[src/rtl/stream_cipher_pkg.sv]
// Shared constants and keystream helpers for the byte-serial stream cipher.
// Latency: n/a (package only).
// Backpressure: n/a.
package stream_cipher_pkg;

    // Input-sample edge to output-update edge.
    localparam int          LATENCY   = 3;
    // Right-shift Galois taps for x^32+x^22+x^2+x+1.
    localparam logic [31:0] LFSR_MASK = 32'h8020_0003;
    // An all-zero state would lock the LFSR, so key==0 seeds with this instead.
    localparam logic [31:0] ZERO_SUB  = 32'hFFFF_FFFF;

    // Byte plus its encrypt flag, carried together down the pipe.
    typedef struct packed {
        logic [7:0] dat;
        logic       enc;
    } byte_meta_t;

    // Eight right-shift Galois steps: one keystream byte's worth of advance.
    function automatic logic [31:0] lfsr_step8(input logic [31:0] s);
        logic [31:0] r;
        r = s;
        for (int i = 0; i < 8; i++) begin
            r = r[0] ? ((r >> 1) ^ LFSR_MASK) : (r >> 1);
        end
        return r;
    endfunction

    // Keystream byte taken from the current state before it advances.
    function automatic logic [7:0] ks_byte(input logic [31:0] s);
        return s[31:24] ^ s[7:0];
    endfunction

endpackage

[src/rtl/stream_cipher_if.sv]
// Byte stream in/out bundle for the stream cipher.
// Latency: n/a (wires only).
// Backpressure: none; valid_in/valid_out are plain strobes.
interface stream_cipher_if;

    logic [7:0]  data_in;
    logic        valid_in;
    logic [31:0] key;
    logic        new_message;
    logic        encrypt_in;
    logic [7:0]  data_out;
    logic        encrypt_out;
    logic        valid_out;

    // master drives bytes in and receives results
    modport master (
        output data_in, valid_in, key, new_message, encrypt_in,
        input  data_out, encrypt_out, valid_out
    );

    // slave is the cipher itself
    modport slave (
        input  data_in, valid_in, key, new_message, encrypt_in,
        output data_out, encrypt_out, valid_out
    );

endinterface

[src/rtl/stream_cipher_keygen.sv]
// Keystream generator: owns LFSR state S and the seed mux, emits one keystream byte per advance.
// Latency: 1 cycle, advance at edge N gives ks_dat after edge N.
// Backpressure: none; S moves only on advance, holds otherwise.
// Ports: clk, rst_n; advance (consume one byte), reseed (start of message), key; ks_dat (registered).
import stream_cipher_pkg::*;

module stream_cipher_keygen (
    input  logic        clk,
    input  logic        rst_n,
    input  logic        advance,
    input  logic        reseed,
    input  logic [31:0] key,
    output logic [7:0]  ks_dat
);

    logic [31:0] s_q;
    logic [31:0] key_seed;
    logic [31:0] sc;

    // S is both read and written here, so back-to-back bytes chain without a bypass.
    always_comb begin
        key_seed = (key == 32'h0) ? ZERO_SUB : key;
        sc       = reseed ? key_seed : s_q;
    end

    always_ff @(posedge clk or negedge rst_n) begin
        if (!rst_n) begin
            s_q    <= ZERO_SUB;
            ks_dat <= 8'h00;
        end else if (advance) begin
            s_q    <= lfsr_step8(sc);
            ks_dat <= ks_byte(sc);
        end
    end

endmodule

[src/rtl/stream_cipher.sv]
// Byte-serial stream cipher: data_out = data_in ^ LFSR keystream byte; encrypt flag rides along.
// Latency: 3 cycles, byte sampled at edge N updates outputs at edge N+3; one byte per clock.
// Backpressure: none; every stage advances every cycle.
// Ports: clk, rst_n; bus (slave) carries data/valid/key/new_message/encrypt in and data/encrypt/valid out.
import stream_cipher_pkg::*;

module stream_cipher (
    input  logic            clk,
    input  logic            rst_n,
    stream_cipher_if.slave  bus
);

    // stage1: input capture (edge N)
    logic        s1_vld;
    logic        s1_nm;
    logic [31:0] s1_key;
    byte_meta_t  s1_dat;

    // stage2: keystream byte registered in keygen, data delayed alongside (edge N+1)
    logic        s2_vld;
    byte_meta_t  s2_dat;
    logic [7:0]  ks_dat;

    // stage3: XOR result (edge N+2); output registers take it at edge N+3
    logic        s3_vld;
    byte_meta_t  s3_dat;

    always_ff @(posedge clk or negedge rst_n) begin
        if (!rst_n) begin
            s1_vld <= 1'b0;
            s1_nm  <= 1'b0;
            s1_key <= 32'h0;
            s1_dat <= '0;
        end else begin
            s1_vld <= bus.valid_in;
            // Sideband is only meaningful with valid_in; skip the capture otherwise.
            if (bus.valid_in) begin
                s1_nm      <= bus.new_message;
                s1_key     <= bus.key;
                s1_dat.dat <= bus.data_in;
                s1_dat.enc <= bus.encrypt_in;
            end
        end
    end

    stream_cipher_keygen u_keygen (
        .clk     (clk),
        .rst_n   (rst_n),
        .advance (s1_vld),
        .reseed  (s1_nm),
        .key     (s1_key),
        .ks_dat  (ks_dat)
    );

    always_ff @(posedge clk or negedge rst_n) begin
        if (!rst_n) begin
            s2_vld <= 1'b0;
            s2_dat <= '0;
        end else begin
            s2_vld <= s1_vld;
            if (s1_vld) begin
                s2_dat <= s1_dat;
            end
        end
    end

    always_ff @(posedge clk or negedge rst_n) begin
        if (!rst_n) begin
            s3_vld <= 1'b0;
            s3_dat <= '0;
        end else begin
            s3_vld <= s2_vld;
            if (s2_vld) begin
                s3_dat.dat <= s2_dat.dat ^ ks_dat;
                s3_dat.enc <= s2_dat.enc;
            end
        end
    end

    // Outputs hold their last value between valid bytes.
    always_ff @(posedge clk or negedge rst_n) begin
        if (!rst_n) begin
            bus.valid_out   <= 1'b0;
            bus.data_out    <= 8'h00;
            bus.encrypt_out <= 1'b0;
        end else begin
            bus.valid_out <= s3_vld;
            if (s3_vld) begin
                bus.data_out    <= s3_dat.dat;
                bus.encrypt_out <= s3_dat.enc;
            end
        end
    end

endmodule

[src/flat_wrapper.sv]
// flat-port wrapper written by rule: the top's interface ports become plain ports
module stream_cipher_flat 
  (clk, rst_n, bus_data_in, bus_valid_in, bus_key, bus_new_message, bus_encrypt_in, bus_data_out, bus_encrypt_out, bus_valid_out);
  stream_cipher_if bus_i ();
  input  logic clk;
  input  logic rst_n;
  input wire logic [$bits(bus_i.data_in)-1:0] bus_data_in;
  input wire logic [$bits(bus_i.valid_in)-1:0] bus_valid_in;
  input wire logic [$bits(bus_i.key)-1:0] bus_key;
  input wire logic [$bits(bus_i.new_message)-1:0] bus_new_message;
  input wire logic [$bits(bus_i.encrypt_in)-1:0] bus_encrypt_in;
  output wire logic [$bits(bus_i.data_out)-1:0] bus_data_out;
  output wire logic [$bits(bus_i.encrypt_out)-1:0] bus_encrypt_out;
  output wire logic [$bits(bus_i.valid_out)-1:0] bus_valid_out;
  assign bus_i.data_in = bus_data_in;
  assign bus_i.valid_in = bus_valid_in;
  assign bus_i.key = bus_key;
  assign bus_i.new_message = bus_new_message;
  assign bus_i.encrypt_in = bus_encrypt_in;
  assign bus_data_out = bus_i.data_out;
  assign bus_encrypt_out = bus_i.encrypt_out;
  assign bus_valid_out = bus_i.valid_out;
  stream_cipher u_core (.clk(clk), .rst_n(rst_n), .bus(bus_i));
endmodule
[config.mk]
export PLATFORM = asap7
export DESIGN_NAME = stream_cipher_flat
export DESIGN_NICKNAME = d
export VERILOG_FILES = /design/src/rtl/stream_cipher_pkg.sv /design/src/rtl/stream_cipher_if.sv /design/src/rtl/stream_cipher_keygen.sv /design/src/rtl/stream_cipher.sv /design/src/flat_wrapper.sv
export SDC_FILE = /design/constraint.sdc
export NUM_CORES = 1
export LEC_CHECK = 0
export BUFFER_PORTS_ARGS = -buffer_cell BUFx2_ASAP7_75t_R
export CAP_MARGIN = 20
export CORE_ASPECT_RATIO = 1.2
export CORE_MARGIN = 1.2
export CORE_UTILIZATION = 60
export CORNER = BC
export CTS_BUF_LIST = BUFx8_ASAP7_75t_R BUFx16f_ASAP7_75t_R
export DETAILED_ROUTE_END_ITERATION = 6
export PLACE_DENSITY_LB_ADDON = 0.3
export SETUP_SLACK_MARGIN = 15.0
export SLEW_MARGIN = 10
export SYNTH_ARGS = -nofsm -noshare
export SYNTH_HDL_FRONTEND = slang
export SYNTH_HIERARCHICAL = 1
export SYNTH_MINIMUM_KEEP_SIZE = 0
export SYNTH_SLANG_ARGS = --single-unit
[constraint.sdc]
# times in ps, capacitances in fF
create_clock -name clk -period 393 [get_ports clk]
set_clock_uncertainty 15 [all_clocks]
set_input_delay 19.65 -clock clk [delete_from_list [all_inputs] [get_ports clk]]
set_output_delay 19.65 -clock clk [all_outputs]
set_load 2 [all_outputs]
Word-level counts from Yosys, hierarchy flattened
Cells that the tools add are included.
{ "word_totals": {"elab_cells": 37, "reg_bits": 113, "out_inout_bits": 10, "inputBits": 45} }
{ "op_classes": {"bitwise": 10, "n_reduce_logical": 1, "muxes": 10} }
{ "ops": {"columns": ["operator", "count"], "rows": [
  ["$mux W32", 10],
  ["$logic_not A32 Y1", 1],
  ["$not A3 Y4", 8],
  ["$xor A8 B8 Y8", 2]
]} }

Longest topological paths before layout
Gate-level depths: netlist of run 1.
{ "logic_depth": {"depth_word": 19, "mapped_depth": 11} }

Modules after synthesis
The synthesis of run 1 kept the hierarchy.
{ "modules_own_cells": {"columns": ["mod", "n_inst", "cells_per_inst", "area_per_inst_um2"], "rows": [
  ["stream_cipher", 1, 279, 45.533],
  ["stream_cipher_keygen", 1, 288, 39.628]
]} }

Worst setup path before layout of run 1
OpenSTA, ideal clock, no wires.
{ "synth_path": {"path_kind": "flip-flop to flip-flop", "startpoint": "reg u_core.s1_key[1]", "endpoint": "reg u_core.u_keygen.s_q[20]", "t_arrival_ps": 245.6, "path_buffers": 0, "required_time_ps": 363.3, "setup_time_ps": 14.7, "path_stages_with_launch": 10, "path_slack_ps": 117.7, "cell_sequence": "DFFASRHQNx1 > INVx1 > OR4x2 > OR2x2 > OR4x2 > AO31x2 > XOR2x2 > XNOR2x1 > XOR2x1 > OA21x2"} }
{ "synth_via": {"elab_chain_cells": 15, "word_cells_on_any_way": 18} }
{ "synth_rtl": {"columns": ["item", "line_no", "source"], "rows": [
  ["from (decl)", "stream_cipher.sv:16", "logic [31:0] s1_key;"],
  ["from (signal assigned)", "stream_cipher.sv:39", "s1_key <= bus.key;"],
  ["$logic_not A32 Y1", "stream_cipher_keygen.sv:22", "key_seed = (key == 32'h0) ? ZERO_SUB : key;"],
  ["$mux W32 (*)", "stream_cipher_keygen.sv:22", null],
  ["$mux W32 (*)", "stream_cipher_keygen.sv:23", "sc = reseed ? key_seed : s_q;"],
  ["$not A3 Y4 (no source line)", null, null],
  ["$mux W32 (*)", "stream_cipher_pkg.sv:24", "r = r[0] ? ((r >> 1) ^ LFSR_MASK) : (r >> 1);"],
  ["$not A3 Y4 (no source line)", null, null],
  ["$mux W32 (*) (2 in a row)", "stream_cipher_pkg.sv:24", null],
  ["$not A3 Y4 (no source line)", null, null],
  ["$mux W32 (*) (2 in a row)", "stream_cipher_pkg.sv:24", null],
  ["$not A3 Y4 (no source line)", null, null],
  ["$mux W32 (*) (3 in a row)", "stream_cipher_pkg.sv:24", null],
  ["to (signal assigned)", "stream_cipher_keygen.sv:31", "s_q <= lfsr_step8(sc);"],
  ["to (decl)", "stream_cipher_keygen.sv:16", "logic [31:0] s_q;"]
]} }
Every way passes the cells marked *; elsewhere a longest branch is shown, timed or not.
A chain may end at the register's enable or synchronous reset.

Worst setup path after layout of run 1
{ "layout_path": {"startpoint": "reg u_core.s1_key[1]", "endpoint": "reg u_core.u_keygen.s_q[17]"} }
{ "layout_via": {"elab_chain_cells": 13, "word_cells_on_any_way": 15} }
{ "layout_rtl": {"columns": ["item", "line_no"], "rows": [
  ["$logic_not A32 Y1", "stream_cipher_keygen.sv:22"],
  ["$mux W32 (*)", "stream_cipher_keygen.sv:22"],
  ["$mux W32 (*)", "stream_cipher_keygen.sv:23"],
  ["$mux W32 (*)", "stream_cipher_pkg.sv:24"],
  ["$not A3 Y4 (no source line) or $mux W32 (tied branches)", null],
  ["$mux W32 (*)", "stream_cipher_pkg.sv:24"],
  ["$not A3 Y4 (no source line) or $mux W32 (tied branches)", null],
  ["$mux W32 (*) (6 in a row)", "stream_cipher_pkg.sv:24"]
]} }
Marked as above.

==> impl_metrics.py, run 1 <==
metrics = {
    "power_and_ir_drop": {
        "cellLeakagePower_nw": 56.5,
        "pwr_density_cell_nw_per_um2": 16700,
        "final_total_power_mw": 1.90,
        "worst_ir_drop_vdd_uv": 10500,
    },
    "flow_run": {
        "max_cap_check_violation_count": 0,
    },
    "routing": {
        "detail_route.wirelength_mm": 2.49,
        "route.vias.total": 7328,
        "ant_nets": 0,
        "routed_wire_length_per_instance_um": 2.47,
        "route.detailed.drc": 0,
        "drt_via_density": 7.25,
        "detail_route.first_pass.iterations": 4,
        "detail_route.iter0.violations": 242,
    },
    "logic_synthesis": {
        "ys_async_sr_fraction": 1.00,
        "syn_area_sq_um": 85.2,
        "synth_flop_cell": "DFFASRHQNx1",
        "postSynthRegisterBits": 113,
        "synthesis.instances": 567,
        "post-synth-top-area-fraction": 0.503,
        "top_post_synthesis_cells_by_count": "DFFASRHQNx1, INVx1, AO21x1",
        "sequential_area_share_after_synthesis": 0.503,
        "number_of_library_cell_types_mapped_by_synthesis": 38,
        "synth_largest_area_cell": "DFFASRHQNx1",
        "yosysMostFrequentCell": "DFFASRHQNx1",
        "syn-mean-instance-area_sq_um": 0.150,
        "synth-warning-count": 34,
        "synth.top_cells.by_area": "DFFASRHQNx1, AO21x1, NOR2x1, NAND2x1, OA21x2",
    },
    "placement": {
        "final_estimated_routing_congestion_in_global_placement": 0.592,
        "post-place-ws_ps": 78.2,
        "io_buffers": 54,
        "place.detailed.hpwl_mm": 1.12,
        "placed_cell_count": 804,
    },
    "clock_tree": {
        "cts-buffers-inserted": 17,
        "clkLatencyLatePin_ps": 60,
        "cts_resized": 0,
        "cts_tree": "built",
        "cts-root-to-sink-buffers": 2,
        "path_clk_slew_ps": 11,
        "clkSinkCount": 113,
        "clockRootBuffer": "BUFx8",
        "h_tree_levels": 4,
    },
    "floorplan": {
        "coreArea_sq_um": 137,
        "top_level_port_count": 55,
        "die_ht_um": 15.5,
        "fp.dieW_um": 13.3,
        "die-area_sq_um": 205,
        "num_rows": 47,
        "initial_core_util": 0.621,
    },
    "grt": {
        "globalRouteTotalUtil": 0.133,
        "via_count_of_the_first_global_routing_pass": 6315,
        "global_route_wire_length_before_repair_mm": 3.45,
        "maximum_number_of_pins_on_one_net_before_global_route_repair": 66,
        "gr-total-overflow": 0,
    },
    "cells_and_area": {
        "layout.cells.non_filler": 1011,
        "share_of_cells_above_drive_strength_1": 0.435,
        "antennaDiodeCount": 0,
        "final.fill_count": 400,
        "area.growth.synth_to_final_pct": 34.1,
        "finalNetCount": 949,
    },
    "critical_path": {
        "setup.worst_path.end_class": "flop",
        "worst-path-max-fanout": 17,
        "worst-path-buf-inv": 1,
        "rr_startpoint": "u_core/s1_key[1]",
        "timing.critical_path.cells": "INVx1, OR4x2, OR2x2, OR4x2, NAND2x1, OA21x2, XNOR2x1, XOR2x1, OA21x2",
        "path_delay_family": "simple AND/OR/NAND/NOR gates",
        "critical-path-max-stage-delay_ps": 48,
        "critPathRequiredTime_ps": 420,
        "ws_path_type": "reg2reg",
        "critical_path.startpoint_type": "flop",
        "worstSetupStartpoint": "u_core/s1_key[1]",
        "slowest_stage": "DFFASRHQNx1",
        "worst-endpoint-arrival_ps": 367,
    },
    "run_status": {
        "result_of_the_run": "finished with violations",
        "failed_checks": "hold timing",
    },
    "min_path": {
        "hold_path_class": "in2async",
    },
    "sta": {
        "slew_viol_final": 0,
        "slew_headroom": 0.583,
        "crit_share_post_route": 0.866,
        "maxClockFrequency_mhz": 2940,
        "final-hold-violation-count": 2,
        "hold-worst-slack_ps": -0.460,
        "rsz0062_at_grt": "no",
        "period_minus_slack_ps": 340,
        "tightest_slew_ps": 134,
        "setup-violations-final": 0,
        "timing.setup.tns_ps": 0,
        "final_critical_path_setup_slack_ps": 52.6,
    },
}
[tightest hold or removal path: cells and delay by family]
kind | cells | cell delay (ps)
buffers and inverters | 5 | 77
[flip-flops by register name, summed over array words and instances (netlist names)]
name                    count
u_core/u_keygen/ks_dat      8
u_core/u_keygen/s_q        32
u_core/bus.data_out         8
u_core/s1_vld               1
u_core/bus.encrypt_out      1
u_core/s3_vld               1
u_core/s2_dat               9
u_core/s3_dat               9
u_core/s2_vld               1
u_core/s1_dat               9
u_core/bus.valid_out        1
u_core/s1_key              32
u_core/s1_nm                1
[routing by layer]
metal  GRT usage  vias to the layer above  wire length [um]
M2         0.276                     3806               661
M5        0.0414                        2               103
M6             0                        2                 0
M1             -                     2365                 -
M4        0.0432                      121               426
M3         0.285                     1032              1300
M7             0                        -                 0
[where the power goes]
part           internal (mW)  switching, mW  total (mW)
Combinational          0.334          0.284       0.618
Sequential             0.519         0.0929       0.612
Clock                  0.427          0.246       0.673
Total                   1.28          0.623        1.90
[path summary, 6_finish.rpt]
path	endpoint	slack, ps	cells after the start
max	u_core/u_keygen/s_q[17]	53	9
min	u_core/s1_key[13]	-0.5	5
max reg2reg	u_core/u_keygen/s_q[17]	53	9
min reg2reg	u_core/bus.encrypt_out	20	1
max in group asynchronous	u_core/u_keygen/s_q[2]	279	5
min in group clk	u_core/s1_dat[6]	0.4	5
[timing repair]
| item | in CTS | in global routing |
|---|---|---|
| endpoints found under the setup margin | 0 | 0 |
| hold buffers | 168 | 7 |
| hold endpoints to repair | 74 | 7 |
| setup buffers | 0 | 0 |
[cells by family (layout without fill, tap and decap cells)]
group | after synthesis | in the layout | synth area share
other | 2 | 113 | 0.00103
buffers and inverters | 107 | 346 | 0.0752
and+or+nand+nor | 151 | 151 | 0.158
AOI/OAI and AO/OA | 160 | 160 | 0.197
xor gates and xnor gates | 34 | 34 | 0.0659
DFF | 113 | 113 | 0.503
[cells in the final DEF (no fill, tap or decap), drive strengths merged, types with 4 or more instances in the layout]
cell type	n
OR4	9
INV	91
OR3	4
NAND2	48
OA22	6
TIEHI	113
AOI21	21
OR2	4
XNOR2	24
NOR2	58
DFFASRHQN	113
XOR2	10
OA211	14
AO21	71
OA21	38
BUF	255
AND2	24
[through the flow]
stage / instance area (sq um) / util / hold slack, ps
after floorplan: 90.0 / - / -21.1
after global placement: 94.4 / 0.689 / 18.5
after detailed placement: 94.7 / 0.691 / 18.7
after CTS: 114 / 0.829 / -4.56
after global routing: 114 / 0.833 / 0.553
final: 114 / 0.833 / -0.460
[layout make-up]
type                       instances  area (sq um)  share of cell area
inverter                          78          3.47              0.0304
clock buffer                      19          5.66              0.0495
multi-input combinational        345          35.8               0.314
sequential                       113          42.8               0.375
clock inverter                    13          1.04             0.00907
timing repair buffer             236          17.7               0.155
tap                               94          2.74              0.0240
tie                              113          4.94              0.0433
Note: power is estimated with default switching activity, not from simulation.
==> run 2: changes to the inputs <==
Settings changed: CORE_MARGIN 1.2 to 1.
==> impl_metrics.py, run 2 (same netlist as run 1, synthesis figures left out) <==
metrics = {
    "power_and_ir_drop": {
        "worst_ir_drop_vdd_uv": 8390,
        "p_int_mw": 1.27,
        "final_total_power_mw": 1.89,
        "swShare": 0.325,
        "cellLeakagePower_nw": 56.8,
        "netSwitchingPower_mw": 0.613,
        "clkPwrFrac": 0.357,
        "power.combinational.fraction": 0.322,
        "seqPwrFrac": 0.321,
        "pwr_density_cell_nw_per_um2": 16400,
    },
    "routing": {
        "ant_nets": 0,
        "route.detailed.drc": 0,
        "route.vias.total": 6985,
        "detail_route.wirelength_mm": 2.23,
        "drt_via_density": 6.89,
        "routed_wire_length_per_instance_um": 2.20,
        "detail_route.first_pass.iterations": 4,
        "detail_route.iter0.violations": 187,
    },
    "clock_tree": {
        "postCtsSetupRepairBufs": 0,
        "cts-buffers-inserted": 17,
        "clockRootBuffer": "BUFx8",
        "cts_tree": "built",
        "clkSinkCount": 113,
        "cts-root-to-sink-buffers": 2,
        "path_clk_slew_ps": 13,
        "h_tree_levels": 4,
        "clkLatencyLatePin_ps": 61,
    },
    "critical_path": {
        "worst-endpoint-arrival_ps": 359,
        "timing.rr.end": "u_core/u_keygen/s_q[17]",
        "path_delay_family": "simple AND/OR/NAND/NOR gates",
        "cp_num_cells": 9,
        "worst-path-buf-inv": 1,
        "critical_path.startpoint_type": "flop",
        "critPathRequiredTime_ps": 423,
        "rr_startpoint": "u_core/s1_key[2]",
        "critical_path.most_common_cell": "OA21x2",
        "r2r_cells": 9,
        "slowest_stage": "DFFASRHQNx1",
        "setup.worst_path.end_class": "flop",
        "setup.reg_to_reg.worst_slack_ps": 63,
        "worst-path-max-fanout": 16,
        "critical-path-max-stage-delay_ps": 47,
        "timing.critical_path.cells": "INVx1, OR4x1, OR2x2, OR4x2, NAND2x1, OA21x2, XNOR2x1, XOR2x1, OA21x2",
        "ws_path_type": "reg2reg",
    },
    "floorplan": {
        "die_ht_um": 15.1,
        "coreArea_sq_um": 140,
        "fp.dieW_um": 12.9,
        "die-area_sq_um": 194,
        "num_rows": 48,
        "top_level_port_count": 55,
        "initial_core_util": 0.608,
    },
    "sta": {
        "tightest_slew_ps": 157,
        "crit_share_post_route": 0.839,
        "period_minus_slack_ps": 330,
        "timing.setup.tns_ps": 0,
        "setup-violations-final": 0,
        "slew_viol_final": 0,
        "final_critical_path_setup_slack_ps": 63.3,
        "maxClockFrequency_mhz": 3030,
        "rsz0062_at_grt": "no",
        "final-hold-violation-count": 0,
        "slew_headroom": 0.510,
    },
    "placement": {
        "final_estimated_routing_congestion_in_global_placement": 0.592,
        "post-place-ws_ps": 82.1,
        "io_buffers": 54,
        "place.detailed.hpwl_mm": 1.13,
    },
    "cells_and_area": {
        "antennaDiodeCount": 0,
        "finalNetCount": 950,
        "layout.core_utilization": 0.821,
        "biggestRegsByFlops": "u_core/s1_key: 32 flops, u_core/u_keygen/s_q: 32 flops",
        "share_of_cells_above_drive_strength_1": 0.436,
        "area.growth.synth_to_final_pct": 35.0,
        "layout.cells.most_common_list": "BUFx2, DFFASRHQNx1, TIEHIx1",
        "mostFrequentLayoutCell": "BUFx2",
    },
    "min_path": {
        "timing.hold.worst.start": "bus_valid_in",
        "timing.hold.worst_path_depth": 4,
        "hold_path_class": "in2reg",
        "whs_endpoint": "u_core/s1_vld",
    },
    "run_status": {
        "result_of_the_run": "finished clean",
    },
    "grt": {
        "gr-total-overflow": 0,
        "maximum_number_of_pins_on_one_net_before_global_route_repair": 86,
        "globalRouteTotalUtil": 0.140,
        "global_route_wire_length_before_repair_mm": 3.39,
        "via_count_of_the_first_global_routing_pass": 6350,
    },
    "flow_run": {
        "max_cap_check_violation_count": 0,
    },
}
[run 2: cell count changes in the layout (fill, tap and decap cells not counted), sizes merged]
cell | before | now
CKINVDC | 0 | 2
INV | 91 | 90
[run 2: cell type report]
class,instances,area (sq um)
Sequential cell,113,42.8
Inverter,78,3.47
Clock inverter,14,1.66
Timing Repair Buffer,237,17.9
Multi-Input combinational cell,345,35.8
Fill cell,427,25.0
Tie cell,113,4.94
Tap cell,96,2.80
Clock buffer,18,5.48
[run 2: worst max-delay path by stage]
stage                      from                      end  slack, ps
3_3_place_gp   u_core/s1_key[1]  u_core/u_keygen/s_q[17]         85
6_report       u_core/s1_key[2]  u_core/u_keygen/s_q[17]         63
5_1_grt        u_core/s1_key[2]  u_core/u_keygen/s_q[17]         60
2_1_floorplan  u_core/s1_key[1]  u_core/u_keygen/s_q[20]        118
4_1_cts        u_core/s1_key[1]  u_core/u_keygen/s_q[17]         80
3_5_place_dp   u_core/s1_key[1]  u_core/u_keygen/s_q[17]         82
[run 2: power by group through the flow]
| stage | Combinational, mW | Sequential, mW | Clock [mW] |
|---|---|---|---|
| global route | 0.625 | 0.611 | 0.690 |
| floorplan | 0.478 | 0.595 | 0 |
| global placement | 0.533 | 0.609 | 0 |
| detailed placement | 0.542 | 0.608 | 0 |
| CTS | 0.586 | 0.604 | 0.666 |
| finish | 0.608 | 0.606 | 0.673 |
[run 2: what timing repair did]
action                                  4_1_cts  5_1_grt
hold buffers                                169        5
resized for setup                             0        0
endpoints found under the setup margin        0        0
endpoints found under the hold margin        97        5
[run 2: stage by stage]
stage | area, sq um | cells | hold WS [ps]
final | 115 | 1014 | 1.67
after global routing | 115 | 1014 | 1.88
after CTS | 115 | 1009 | -2.31
after detailed placement | 95.1 | 808 | 12.0
after global placement | 94.5 | 806 | 18.5
after floorplan | 90.0 | 678 | -21.1
[run 2: metal layers]
layer | routed length (um) | GRT usage | vias to the layer above
M5 | 86 | 0.0479 | 0
M6 | 0 | 0 | 0
M7 | 0 | 0 | -
M2 | 597 | 0.291 | 3723
M1 | - | - | 2364
M4 | 330 | 0.0401 | 88
M3 | 1220 | 0.306 | 810
[run 2: worst min-delay path: cells and delay by family]
family	cells	cell delay (ps)
buf+inv	4	61
